`config.mk`:
```
export PLATFORM = ihp-sg13g2
export DESIGN_NAME = imm_extend_pipe_flat
export DESIGN_NICKNAME = d
export VERILOG_FILES = /design/src/rtl/imm_extend_pipe_if.sv /design/src/rtl/imm_extend_pipe.sv /design/src/flat_wrapper.sv
export SDC_FILE = /design/constraint.sdc
export NUM_CORES = 1
export LEC_CHECK = 0
export ABC_AREA = 1
export CORE_MARGIN = 25
export CORE_UTILIZATION = 59
export CTS_CLUSTER_SIZE = 6
export DETAILED_ROUTE_END_ITERATION = 8
export DONT_BUFFER_PORTS = 1
export PLACE_DENSITY = 0.79
export SYNTH_ARGS = -nofsm -noshare
export SYNTH_HDL_FRONTEND = slang
export SYNTH_SLANG_ARGS = --single-unit
```
`constraint.sdc`:
```
create_clock -name clk -period 3 [get_ports clk]
set_input_delay 0.75 -clock clk [delete_from_list [all_inputs] [get_ports clk]]
set_output_delay 0.75 -clock clk [all_outputs]
set_load 0.01 [all_outputs]
```
`src/rtl/imm_extend_pipe_if.sv`:
```
// ---------------------------------------------------------------------------
// imm_extend_pipe_if
// Handshake bundle for the immediate-extension unit.
//   Input side : in_valid, in_ready, in_imm[IN_W], in_mode[2], in_tag[TAG_W]
//   Control    : flush (discard held entries at the next edge)
//   Output side: out_valid, out_ready, out_data[OUT_W], out_tag[TAG_W],
//                out_count[16] (accepted results since reset, wrapping)
// master = producer/consumer environment, slave = the extension unit.
// ---------------------------------------------------------------------------
`timescale 1ns/1ps
interface imm_extend_pipe_if #(
  parameter int IN_W  = 16,
  parameter int OUT_W = 32,
  parameter int TAG_W = 5
);
  logic             in_valid;
  logic             in_ready;
  logic [IN_W-1:0]  in_imm;
  logic [1:0]       in_mode;
  logic [TAG_W-1:0] in_tag;
  logic             flush;
  logic             out_valid;
  logic             out_ready;
  logic [OUT_W-1:0] out_data;
  logic [TAG_W-1:0] out_tag;
  logic [15:0]      out_count;

  modport master (
    output in_valid, in_imm, in_mode, in_tag, flush, out_ready,
    input  in_ready, out_valid, out_data, out_tag, out_count
  );

  modport slave (
    input  in_valid, in_imm, in_mode, in_tag, flush, out_ready,
    output in_ready, out_valid, out_data, out_tag, out_count
  );
endinterface

```
`src/rtl/imm_extend_pipe.sv`:
```
// ---------------------------------------------------------------------------
// imm_extend_pipe
// Pipelined immediate-extension unit for the ID stage. Extends an IN_W-bit
// immediate to OUT_W bits (sign, zero, LUI upper placement, or branch offset
// = sign-extend then shift left 2), with one cycle of latency and a 2-entry
// (main + skid) output buffer so a stalled consumer never costs throughput.
// Ports:
//   clk   - rising-edge clock
//   reset - asynchronous, active-high reset
//   bus   - imm_extend_pipe_if.slave (in/out handshakes, flush, out_count)
// The IN_W/OUT_W/TAG_W parameters must match those of the connected bus.
// ---------------------------------------------------------------------------
`timescale 1ns/1ps
module imm_extend_pipe #(
  parameter int IN_W  = 16,
  parameter int OUT_W = 32,
  parameter int TAG_W = 5
) (
  input  logic             clk,
  input  logic             reset,
  imm_extend_pipe_if.slave bus
);
  localparam int SH = OUT_W - IN_W;

  logic [SH-1:0]    w_fill;
  logic [OUT_W-1:0] w_sext;
  logic [OUT_W-1:0] w_ext;
  logic             w_in_xfer;
  logic             w_out_xfer;

  logic             r_main_valid;
  logic [OUT_W-1:0] r_main_data;
  logic [TAG_W-1:0] r_main_tag;
  logic             r_skid_valid;
  logic [OUT_W-1:0] r_skid_data;
  logic [TAG_W-1:0] r_skid_tag;
  logic [15:0]      r_count;

  // Sign bit replicated across the SH extension bits.
  genvar gi;
  generate
    for (gi = 0; gi < SH; gi++) begin : g_fill
      assign w_fill[gi] = bus.in_imm[IN_W-1];
    end
  endgenerate

  assign w_sext = {w_fill, bus.in_imm};

  always_comb begin
    w_ext = w_sext;
    case (bus.in_mode)
      2'b00:   w_ext = w_sext;
      2'b01:   w_ext = {{SH{1'b0}}, bus.in_imm};
      2'b10:   w_ext = {bus.in_imm, {SH{1'b0}}};
      // Branch offset: the two MSBs of the sign-extended value fall off.
      default: w_ext = {w_sext[OUT_W-3:0], 2'b00};
    endcase
  end

  // in_ready depends only on the skid flag, so there is no combinational
  // path from out_ready back to in_ready.
  assign w_in_xfer  = bus.in_valid && !r_skid_valid;
  assign w_out_xfer = r_main_valid && bus.out_ready;

  always_ff @(posedge clk or posedge reset) begin
    if (reset) begin
      r_main_valid <= 1'b0;
      r_main_data  <= '0;
      r_main_tag   <= '0;
      r_skid_valid <= 1'b0;
      r_skid_data  <= '0;
      r_skid_tag   <= '0;
      r_count      <= '0;
    end else begin
      // A transfer that coincides with a flush has still been delivered.
      if (w_out_xfer) begin
        r_count <= r_count + 16'd1;
      end

      if (bus.flush) begin
        // Data registers keep their contents; only occupancy is cleared,
        // and any simultaneous input is dropped.
        r_main_valid <= 1'b0;
        r_skid_valid <= 1'b0;
      end else if (w_out_xfer) begin
        if (r_skid_valid) begin
          // FULL -> ONE: the older skid entry becomes the head.
          r_main_data  <= r_skid_data;
          r_main_tag   <= r_skid_tag;
          r_skid_valid <= 1'b0;
        end else if (w_in_xfer) begin
          r_main_data  <= w_ext;
          r_main_tag   <= bus.in_tag;
        end else begin
          r_main_valid <= 1'b0;
        end
      end else if (w_in_xfer) begin
        if (r_main_valid) begin
          // Head is stalled: park the new result behind it.
          r_skid_valid <= 1'b1;
          r_skid_data  <= w_ext;
          r_skid_tag   <= bus.in_tag;
        end else begin
          r_main_valid <= 1'b1;
          r_main_data  <= w_ext;
          r_main_tag   <= bus.in_tag;
        end
      end
    end
  end

  assign bus.in_ready  = !r_skid_valid;
  assign bus.out_valid = r_main_valid;
  assign bus.out_data  = r_main_data;
  assign bus.out_tag   = r_main_tag;
  assign bus.out_count = r_count;
endmodule

```
`src/flat_wrapper.sv`:
```
// flat-port wrapper written by rule: the top's interface ports become plain ports
module imm_extend_pipe_flat 
#(
  parameter int IN_W  = 16,
  parameter int OUT_W = 32,
  parameter int TAG_W = 5
)
  (clk, reset, bus_in_valid, bus_in_imm, bus_in_mode, bus_in_tag, bus_flush, bus_out_ready, bus_in_ready, bus_out_valid, bus_out_data, bus_out_tag, bus_out_count);
  imm_extend_pipe_if #(.IN_W(IN_W), .OUT_W(OUT_W), .TAG_W(TAG_W)) bus_i ();
  input  logic clk;
  input  logic reset;
  input wire logic [$bits(bus_i.in_valid)-1:0] bus_in_valid;
  input wire logic [$bits(bus_i.in_imm)-1:0] bus_in_imm;
  input wire logic [$bits(bus_i.in_mode)-1:0] bus_in_mode;
  input wire logic [$bits(bus_i.in_tag)-1:0] bus_in_tag;
  input wire logic [$bits(bus_i.flush)-1:0] bus_flush;
  input wire logic [$bits(bus_i.out_ready)-1:0] bus_out_ready;
  output wire logic [$bits(bus_i.in_ready)-1:0] bus_in_ready;
  output wire logic [$bits(bus_i.out_valid)-1:0] bus_out_valid;
  output wire logic [$bits(bus_i.out_data)-1:0] bus_out_data;
  output wire logic [$bits(bus_i.out_tag)-1:0] bus_out_tag;
  output wire logic [$bits(bus_i.out_count)-1:0] bus_out_count;
  assign bus_i.in_valid = bus_in_valid;
  assign bus_i.in_imm = bus_in_imm;
  assign bus_i.in_mode = bus_in_mode;
  assign bus_i.in_tag = bus_in_tag;
  assign bus_i.flush = bus_flush;
  assign bus_i.out_ready = bus_out_ready;
  assign bus_in_ready = bus_i.in_ready;
  assign bus_out_valid = bus_i.out_valid;
  assign bus_out_data = bus_i.out_data;
  assign bus_out_tag = bus_i.out_tag;
  assign bus_out_count = bus_i.out_count;
  imm_extend_pipe #(.IN_W(IN_W), .OUT_W(OUT_W), .TAG_W(TAG_W)) u_core (.clk(clk), .reset(reset), .bus(bus_i));
endmodule
```
# --- Word-level counts from Yosys, hierarchy flattened ---
# Cells that the tools add are included.
op_classes:
  n_addsub: 1
  n_eq_ne: 5
  mux: 20
  n_bitwise: 2
  reduce_logical: 12
op_table:
  columns: ["cell", "n"]
  rows:
  - ["$mux 32", 5]
  - ["$pmux 32 s3", 1]
  - ["$mux 5", 5]
  - ["$add 16x1->16 const B", 1]
  - ["$mux 1", 9]
  - ["$reduce_and 4->1", 2]
  - ["$ne 3x3->1 const B", 2]
  - ["$reduce_bool 3->1", 2]
  - ["$reduce_bool 2->1", 2]
  - ["$reduce_and 3->1", 1]
  - ["$eq 2x1->1 const B", 1]
  - ["$eq 2x2->1 const B", 1]
  - ["$logic_and 1x1->1", 2]
  - ["$logic_not 2->1", 1]
  - ["$ne 2x1->1 const B", 1]
  - ["$not 1->1", 2]
  - ["$reduce_and 2->1", 1]
  - ["$logic_not 1->1", 1]
word_totals:
  reg_bits: 92
  in_bits: 28
  output_inout_bits: 55
  word_cells: 47

# --- Logic depth before layout (Yosys ltp) ---
# Gate-level depths: netlist of run 1.
logic_depth:
  word_depth: 6
  depth_mapped: 8

# --- Worst setup path after synthesis of run 1 ---
# Ideal clock, no wire load.
synth_timing:
  path_kind: "input port to flip-flop"
  startpoint: "in bus_out_ready"
  endpoint: "reg u_core.r_main_data[4] (netlist: u_core.bus.out_data[4])"
  setup_ns: 0.127
  arrival_ns: 1.419
  path_slack_ns: 1.453
  cell_stages: 8
  path_cell_list: "nand2_2 -> inv_2 -> nand3_1 -> nand2_2 -> inv_1 -> buf_2 -> buf_4 -> o21ai_1"
synth_between:
  elab_chain_cells: 3
  word_cells_on_any_way: 5
synth_lines:
  columns: ["element", "line_no", "source"]
  rows:
  - ["start: declaration", "flat_wrapper.sv:17", "input wire logic [$bits(bus_i.out_ready)-1:0] bus_out_ready;"]
  - ["$logic_and 1x1->1 *", "imm_extend_pipe.sv:63", "assign w_out_xfer = r_main_valid && bus.out_ready;"]
  - ["$ne 2x1->1 (no line) / $reduce_bool 2->1 (equally long branches)", null, null]
  - ["$reduce_and 4->1 (no line)", null, null]
  - ["end signal: assignment", "imm_extend_pipe.sv:88", "r_main_data <= r_skid_data;"]
  - ["end signal: assignment", "imm_extend_pipe.sv:92", "r_main_data <= w_ext;"]
  - ["end signal: assignment", "imm_extend_pipe.sv:105", "r_main_data <= w_ext;"]
  - ["end: declaration", "imm_extend_pipe.sv:32", "logic [OUT_W-1:0] r_main_data;"]
# Mark *: on every way between the ends. The rest lies on a longest branch, timed or not.
# A chain may end at the register's enable or synchronous reset.

# --- Worst setup path in the final report of run 1 ---
layout_timing:
  startpoint: "in bus_out_ready"
  endpoint: "reg u_core.r_main_data[14] (netlist: u_core.bus.out_data[14])"
# Same word-level chain as after synthesis.

==> key figures, run 1 <==
CTS
  – CTS resizes: 0
  – CTS tree: done
  – TritonCTS Buffers: 17
  – CTS Buffer Depth: 2
  – Root Driver: buf_4
  – Post-CTS Hold Buffers: 0
  – Setup repair bufs after CTS: 0
  – Clock transition at path regs: 30 ps
  – Skew-Pair Late Insertion Delay: 330 ps
  – # H-tree levels: 4
  – CTS Sinks: 92

STA
  – Setup_tns: 0 ps
  – Final hold violations: 0
  – Max-fanout violation count: 1
  – Worst Slack Setup Final: 1310 ps
  – Fin Hold WS: 305 ps
  – Max Slew Vio Count: 0
  – Worst-Margin Slew: 262 ps
  – Skew final: 3.00 ps
  – RSZ-0062 raised after global routing: no
  – Slew HR: 0.895
  – Tmin final: approximately 1700 ps
  – Final period util: 0.565
  – Max Freq: 590 MHz
  – # setup viols final: 0

Setup path
  – Startpoint types: primary input
  – Crit path arrival time: between 1500 and 2000 ps
  – Most used cell, CP: buf_1
  – Crit Path Category: in -> reg
  – Crit-path slowest cell: buf_1
  – Critical Path RT: 3210 ps
  – Largest stage delay on the critical path: 210 ps
  – Setup crit end kind: flop
  – Critical path cell sequence: nand2_2 -> inv_2 -> nand3_1 -> nand2_2 -> inv_1 -> buf_1 -> buf_1 -> buf_1 -> nand2_1 -> o21ai_1
  – Buf/Inv on CP: 5
  – CP Max Fanout: 8
  – Top delay family on crit path: buffers and inverters

Place
  – Dpl cell area: 7860 um2
  – HPWL Detailed: 11.5 mm
  – GP Congestion: 0.548
  – IO Port Bufs: 0
  – Setup WS pre-CTS: 983 ps
  – Placed Cells: 477

Final layout
  – Commonest non-fill, non-tap cell in the layout: dfrbpq_1
  – Area of the multi-input gates: 2670 um2
  – Fin area: 8280 um2
  – Number of diodes: 0
  – Layout Utilization: 0.664
  – Area taken by flip-flops and latches: 4510 um2
  – Most frequent cells in the layout: dfrbpq_1 (92), inv_1 (63), a21oi_1 (57)
  – P&R area growth vs syn: 7.14%
  – Share of layout cells above drive strength 1: 0.0602
  – Final non-filler cell total: 498
  – # fillers: 594
  – Final net count: ~520

Route
  – WL per Instance: roughly 29 um
  – WL Metal4: 353 um
  – Metal3 wire length: 6.59 mm
  – Wl on Metal2: 7.47 mm
  – Vias: 3234
  – Detailed Routing Iterations Pass 1: 4
  – DRC violations left: 0
  – Post-Route WL: 14.4 mm
  – Initial drt markers: 150
  – Via-to-Cell Ratio: 6.49
  – Post-route ant nets: 0

Synth
  – Distinct cells, synth: 22
  – Mapped Area: about 7700 um2
  – Synth Register Bits: 92
  – Mapped Nets: just under 500
  – Post-synthesis area per instance: 17.0 um2
  – Share of the synthesized area in the top cell type: 0.584
  – Synth area leaders: dfrbpq_1 (58%), a21oi_1 (6.7%), o21ai_1 (4.9%)
  – Post-synthesis cell count: 455
  – Largest area contributor in the netlist: dfrbpq_1
  – Yosys warning count: 1
  – Sequential cell area fraction in the yosys report: 0.584

Power
  – Overall power: 3.26 mW
  – Peak supply drop: 0.00321 V
  – PD cells: roughly 390 nW/um2
  – Leak: 310 nW

GRT
  – Largest net degree at the start of global routing: 17
  – Initial antenna violation count: 0
  – First-pass GRT wire length: 22.2 mm
  – Aggregate global routing overflow: 0
  – Vias in the first global route: 3262
  – Gr usage total: 0.0738

Floorplanning
  – Die ar.: between 20000 and 30000 um2
  – Row cnt: 29
  – Well Taps: 0
  – Chip width: ~160 um
  – Die H: 164 um
  – I/O Pins: 83
  – Core area: between 10000 and 15000 um2
  – Initial Util: 0.619

Flow run
  – Maximum capacitance violations: 0

Status
  – Failing checks: max-fanout violations
  – Status: complete, but fails checks

Hold path
  – Hold crit path type: reg -> reg
## cell usage after synthesis
master,n
o21ai_1,42
nor2_2,2
nand3_1,6
mux2_1,18
dfrbpq_1,92
nand2_2,4
nor3_1,2
a21o_1,1
nand4_1,4
nand2_1,52
inv_1,59
buf_2,6
inv_2,2
xnor2_1,10
nor2b_1,1
buf_1,17
buf_4,2
nor3_2,3
nor2_1,42
a22oi_1,30
xor2_1,3
a21oi_1,57
## metal layers
layer / GRT usage / part of all wire / vias to the layer above
Metal3: 0.120 / 0.46 / 65
Metal2: 0.182 / 0.52 / 1497
Metal5: 0 / 0.0010 / -
Metal1: - / - / 1670
Metal4: 0 / 0.024 / 2
## registers in the layout, summed over array words and instances (netlist names)
name / flops
u_core.bus.out_valid: 1
u_core.r_skid_tag: 5
u_core.bus.out_tag: 5
u_core.r_skid_data: 32
u_core.bus.out_count: 16
u_core.bus.out_data: 32
u_core.r_skid_valid: 1
## layout make-up
class	count	share of cell area
flip-flops and latches	92	0.545
inverters	61	0.0406
clock inverters	4	0.00263
multi-input cells	277	0.323
repair buffers	47	0.0417
clock buffers	17	0.0474
## worst reg2reg max path, stage delays in order, from the launching register on
cell and delay, ps:
dfrbpq_1 250, nand2_2 140, inv_2 80, nand3_1 140, nand2_2 130, inv_1 140, buf_1 180, buf_1 150
buf_1 130, o21ai_1 100
## power breakdown
| group | total [mW] | switching [mW] | internal (mW) |
|---|---|---|---|
| Clock | 0.701 | 0.294 | 0.406 |
| Sequential | 2.26 | 0.176 | 2.08 |
| Combinational | 0.305 | 0.166 | 0.139 |
| Total | 3.26 | 0.637 | 2.63 |
## path summary, 6_finish.rpt
kind	from	cells past startpoint	endpoint	slack (ps)
min in group asynchronous	reset	1	u_core.bus.out_count[12]$_DFFE_PP0P_	720
worst min-delay path	u_core.r_skid_data[9]$_DFFE_PP0P_	2	u_core.r_skid_data[9]$_DFFE_PP0P_	300
worst max register to register	u_core.bus.out_valid$_DFFE_PP0P_	9	u_core.bus.out_data[12]$_DFFE_PP0P_	1440
worst min register to register	u_core.r_skid_data[9]$_DFFE_PP0P_	2	u_core.r_skid_data[9]$_DFFE_PP0P_	300
max in group asynchronous	reset	4	u_core.bus.out_data[11]$_DFFE_PP0P_	1580
worst max-delay path	bus_out_ready	10	u_core.bus.out_data[14]$_DFFE_PP0P_	1310
## cell families after synthesis
kind of cell | share of synthesized area
xor gates and xnor gates | 0.0244
and+or+nand+nor | 0.119
buffers and inverters | 0.0702
muxes | 0.0423
DFF | 0.584
AOI/OAI and AO/OA | 0.160
(Power assumes the default switching activity.)
==> run 2: changes to the inputs <==
clock period = 1.6 ns   (was 3 ns; I/O delays follow)
==> run 2 against run 1 <==
Net effect:
- the flow still finishes with violations (max-fanout violations)
- sequential share of layout area is 0.92 points lower
- clock skew is 5.0 ps higher
- sequential power rose by 87%
- count of clock-buffer cells in the layout is the same
- clock power up 88%
- critical path type is now reg -> reg
- highest routed layer is now Metal4
==> key figures, run 2 (synthesized netlist as in run 1, its figures left out) <==
STA
  – Final period util: 0.883
  – Slew HR: 0.912 (was 0.895)
  – Tmin final: 1410 ps
  – Setup_tns: 0 ps (unchanged)
  – Worst Slack Setup Final: 187 ps (was 1310 ps)
  – Final hold violations: 0 (unchanged)
  – Worst-Margin Slew: 221 ps (was 262 ps)
  – Max Freq: 708 MHz
  – RSZ-0062 raised after global routing: no (unchanged)
  – # setup viols final: 0 (unchanged)
  – Max-fanout violation count: 1 (unchanged)
  – Max Slew Vio Count: 0 (unchanged)
  – Skew final: 8.01 ps (was 3.00 ps)

Power
  – Leak: 307 nW (was 310 nW)
  – PD cells: 728 nW/um2 (was 394 nW/um2)
  – Gate power share: 0.096 (was 0.094)
  – Switching Fraction: 0.196 (was 0.195)
  – Overall power: 6.13 mW (was 3.26 mW)
  – Psw: 1.20 mW (was 637 uW)
  – Sequential share of power: 0.690 (was 0.692)
  – Peak supply drop: 0.00509 V (was 0.00321 V)
  – Clock Power Share: 0.215 (about the same)
  – Internal Pwr Total: 4.93 mW (was 2.63 mW)

CTS
  – Clock transition at path regs: 30 ps (about the same)
  – # H-tree levels: 4 (unchanged)
  – TritonCTS Buffers: 17 (unchanged)
  – Post-CTS Hold Buffers: 0 (unchanged)
  – Root Driver: buf_4 (unchanged)
  – CTS resizes: 0 (unchanged)
  – Skew-Pair Late Insertion Delay: 340 ps (was 330 ps)
  – CTS tree: done (unchanged)
  – CTS Buffer Depth: 2 (unchanged)
  – Setup repair bufs after CTS: 0 (unchanged)
  – CTS Sinks: 92 (unchanged)

Setup path
  – CP Max Fanout: 8 (unchanged)
  – Crit Path Category: reg -> reg (was in -> reg)
  – Worst r2r src: u_core.bus.out_valid$_DFFE_PP0P_ (unchanged)
  – Startpoint types: flop (was primary input)
  – Critical Path RT: 1810 ps (was 3210 ps)
  – Crit. Startpoint: u_core.bus.out_valid$_DFFE_PP0P_ (was bus_out_ready)
  – Worst reg2reg path depth: 9 (unchanged)
  – Reg2reg end: u_core.bus.out_data[25]$_DFFE_PP0P_ (was u_core.bus.out_data[12]$_DFFE_PP0P_)
  – Worst reg2reg setup slack: 190 ps (was 1440 ps)
  – Setup crit end kind: flop (unchanged)
  – Crit path arrival time: 1630 ps (was 1900 ps)

Final layout
  – Number of diodes: 0 (unchanged)
  – P&R area growth vs syn: 8.97% (was 7.14%)
  – Most frequent cells in the layout: dfrbpq_1 (92), inv_1 (62), a21oi_1 (57) (was dfrbpq_1 (92), inv_1 (63), a21oi_1 (57))
  – Final non-filler cell total: 512 (was 498)
  – Final net count: 538 (was 524)
  – Share of layout cells above drive strength 1: 0.0801 (was 0.0602)
  – Commonest non-fill, non-tap cell in the layout: dfrbpq_1 (unchanged)
  – Fin area: 8420 um2 (was 8280 um2)

Floorplanning
  – Row cnt: 29 (unchanged)
  – Core area: 12500 um2 (unchanged)
  – Die H: 164 um (unchanged)
  – I/O Pins: 83 (unchanged)
  – Chip width: 164 um (unchanged)
  – Die ar.: 27000 um2 (unchanged)
  – Well Taps: 0 (unchanged)
  – Initial Util: 0.619 (unchanged)

Route
  – Via-to-Cell Ratio: 6.41 (was 6.49)
  – Post-route ant nets: 0 (unchanged)
  – Initial drt markers: 340 (was 150)
  – WL per Instance: 28.3 um (was 29.0 um)
  – Vias: 3284 (was 3234)
  – Detailed Routing Iterations Pass 1: 4 (unchanged)
  – Post-Route WL: 14.5 mm (was 14.4 mm)
  – DRC violations left: 0 (unchanged)

Hold path
  – Hold_sp: bus_in_tag[4] (was u_core.r_skid_data[9]$_DFFE_PP0P_)
  – Hold crit path type: in -> reg (was reg -> reg)
  – Sink of the worst hold path: u_core.r_skid_tag[4]$_DFFE_PP0P_ (was u_core.r_skid_data[9]$_DFFE_PP0P_)
  – WHS Path Cells: 2 (unchanged)

GRT
  – Gr usage total: 0.0732 (was 0.0738)
  – Vias in the first global route: 3333 (was 3262)
  – Initial antenna violation count: 0 (unchanged)
  – Largest net degree at the start of global routing: 17 (unchanged)
  – First-pass GRT wire length: 22.0 mm (was 22.2 mm)
  – Aggregate global routing overflow: 0 (unchanged)

Place
  – Placed Cells: 491 (was 477)
  – HPWL Detailed: 11.8 mm (was 11.5 mm)
  – IO Port Bufs: 0 (unchanged)
  – Dpl cell area: 8000 um2 (was 7860 um2)
  – Setup WS pre-CTS: 114 ps (was 983 ps)
  – GP Congestion: 0.542 (was 0.548)

Flow run
  – Maximum capacitance violations: 0 (unchanged)

Status
  – Status: complete, but fails checks (unchanged)
  – Failing checks: max-fanout violations (unchanged)
==> run 2: how the worst max path moves through the flow <==
| stage | to | slack (ps) |
|---|---|---|
| after floorplan | u_core.bus.out_count[0]$_DFFE_PP0P_ | 190 |
| after global placement | u_core.bus.out_data[29]$_DFFE_PP0P_ | 170 |
| after detailed placement | u_core.bus.out_data[29]$_DFFE_PP0P_ | 110 |
| after CTS | u_core.bus.out_data[26]$_DFFE_PP0P_ | 200 |
| after global routing | u_core.bus.out_data[30]$_DFFE_PP0P_ | 40 |
| final | u_core.bus.out_data[25]$_DFFE_PP0P_ | 190 |
==> run 2: area by class of cell <==
| class | instances | area, um2 |
|---|---|---|
| Timing Repair Buffer | 61 | 484 |
| Inverter | 61 | 337 |
| Clock buffer | 17 | 392 |
| Clock inverter | 4 | 21.8 |
| Sequential cell | 92 | 4510 |
| Fill cell | 572 | 4050 |
| Multi-Input combinational cell | 277 | 2670 |
==> run 2: through the flow <==
step,util,hold WS [ps]
after global placement,0.642,292
after floorplan,-,280
after global routing,0.675,156
after detailed placement,0.642,297
final,0.675,167
after CTS,0.675,155
==> run 2: critical path, stage by stage (launching register included) <==
cell and delay [ps]:
dfrbpq_1 250, nand2_2 150, inv_2 90, nand3_1 130
nand2_2 120, inv_1 70, buf_1 150, buf_1 170
a21oi_1 110, a22oi_1 60
==> run 2: metal layers <==
layer	GRT usage	vias up	wire length [um]
Metal1	-	1704	-
Metal2	0.184	1506	7680
Metal3	0.115	74	6370
Metal4	0.00136	0	442
Metal5	0	-	0
==> run 2: power groups by stage <==
| stage | clock [mW] | sequential, mW | combinational (mW) |
|---|---|---|---|
| 6_report | 1.32 | 4.23 | 0.586 |
| 5_1_grt | 1.42 | 4.29 | 0.671 |
| 4_1_cts | 1.34 | 4.25 | 0.585 |
| 3_5_place_dp | 0 | 4.29 | 0.578 |
| 3_3_place_gp | 0 | 4.27 | 0.548 |
| 2_1_floorplan | 0 | 4.16 | 0.455 |
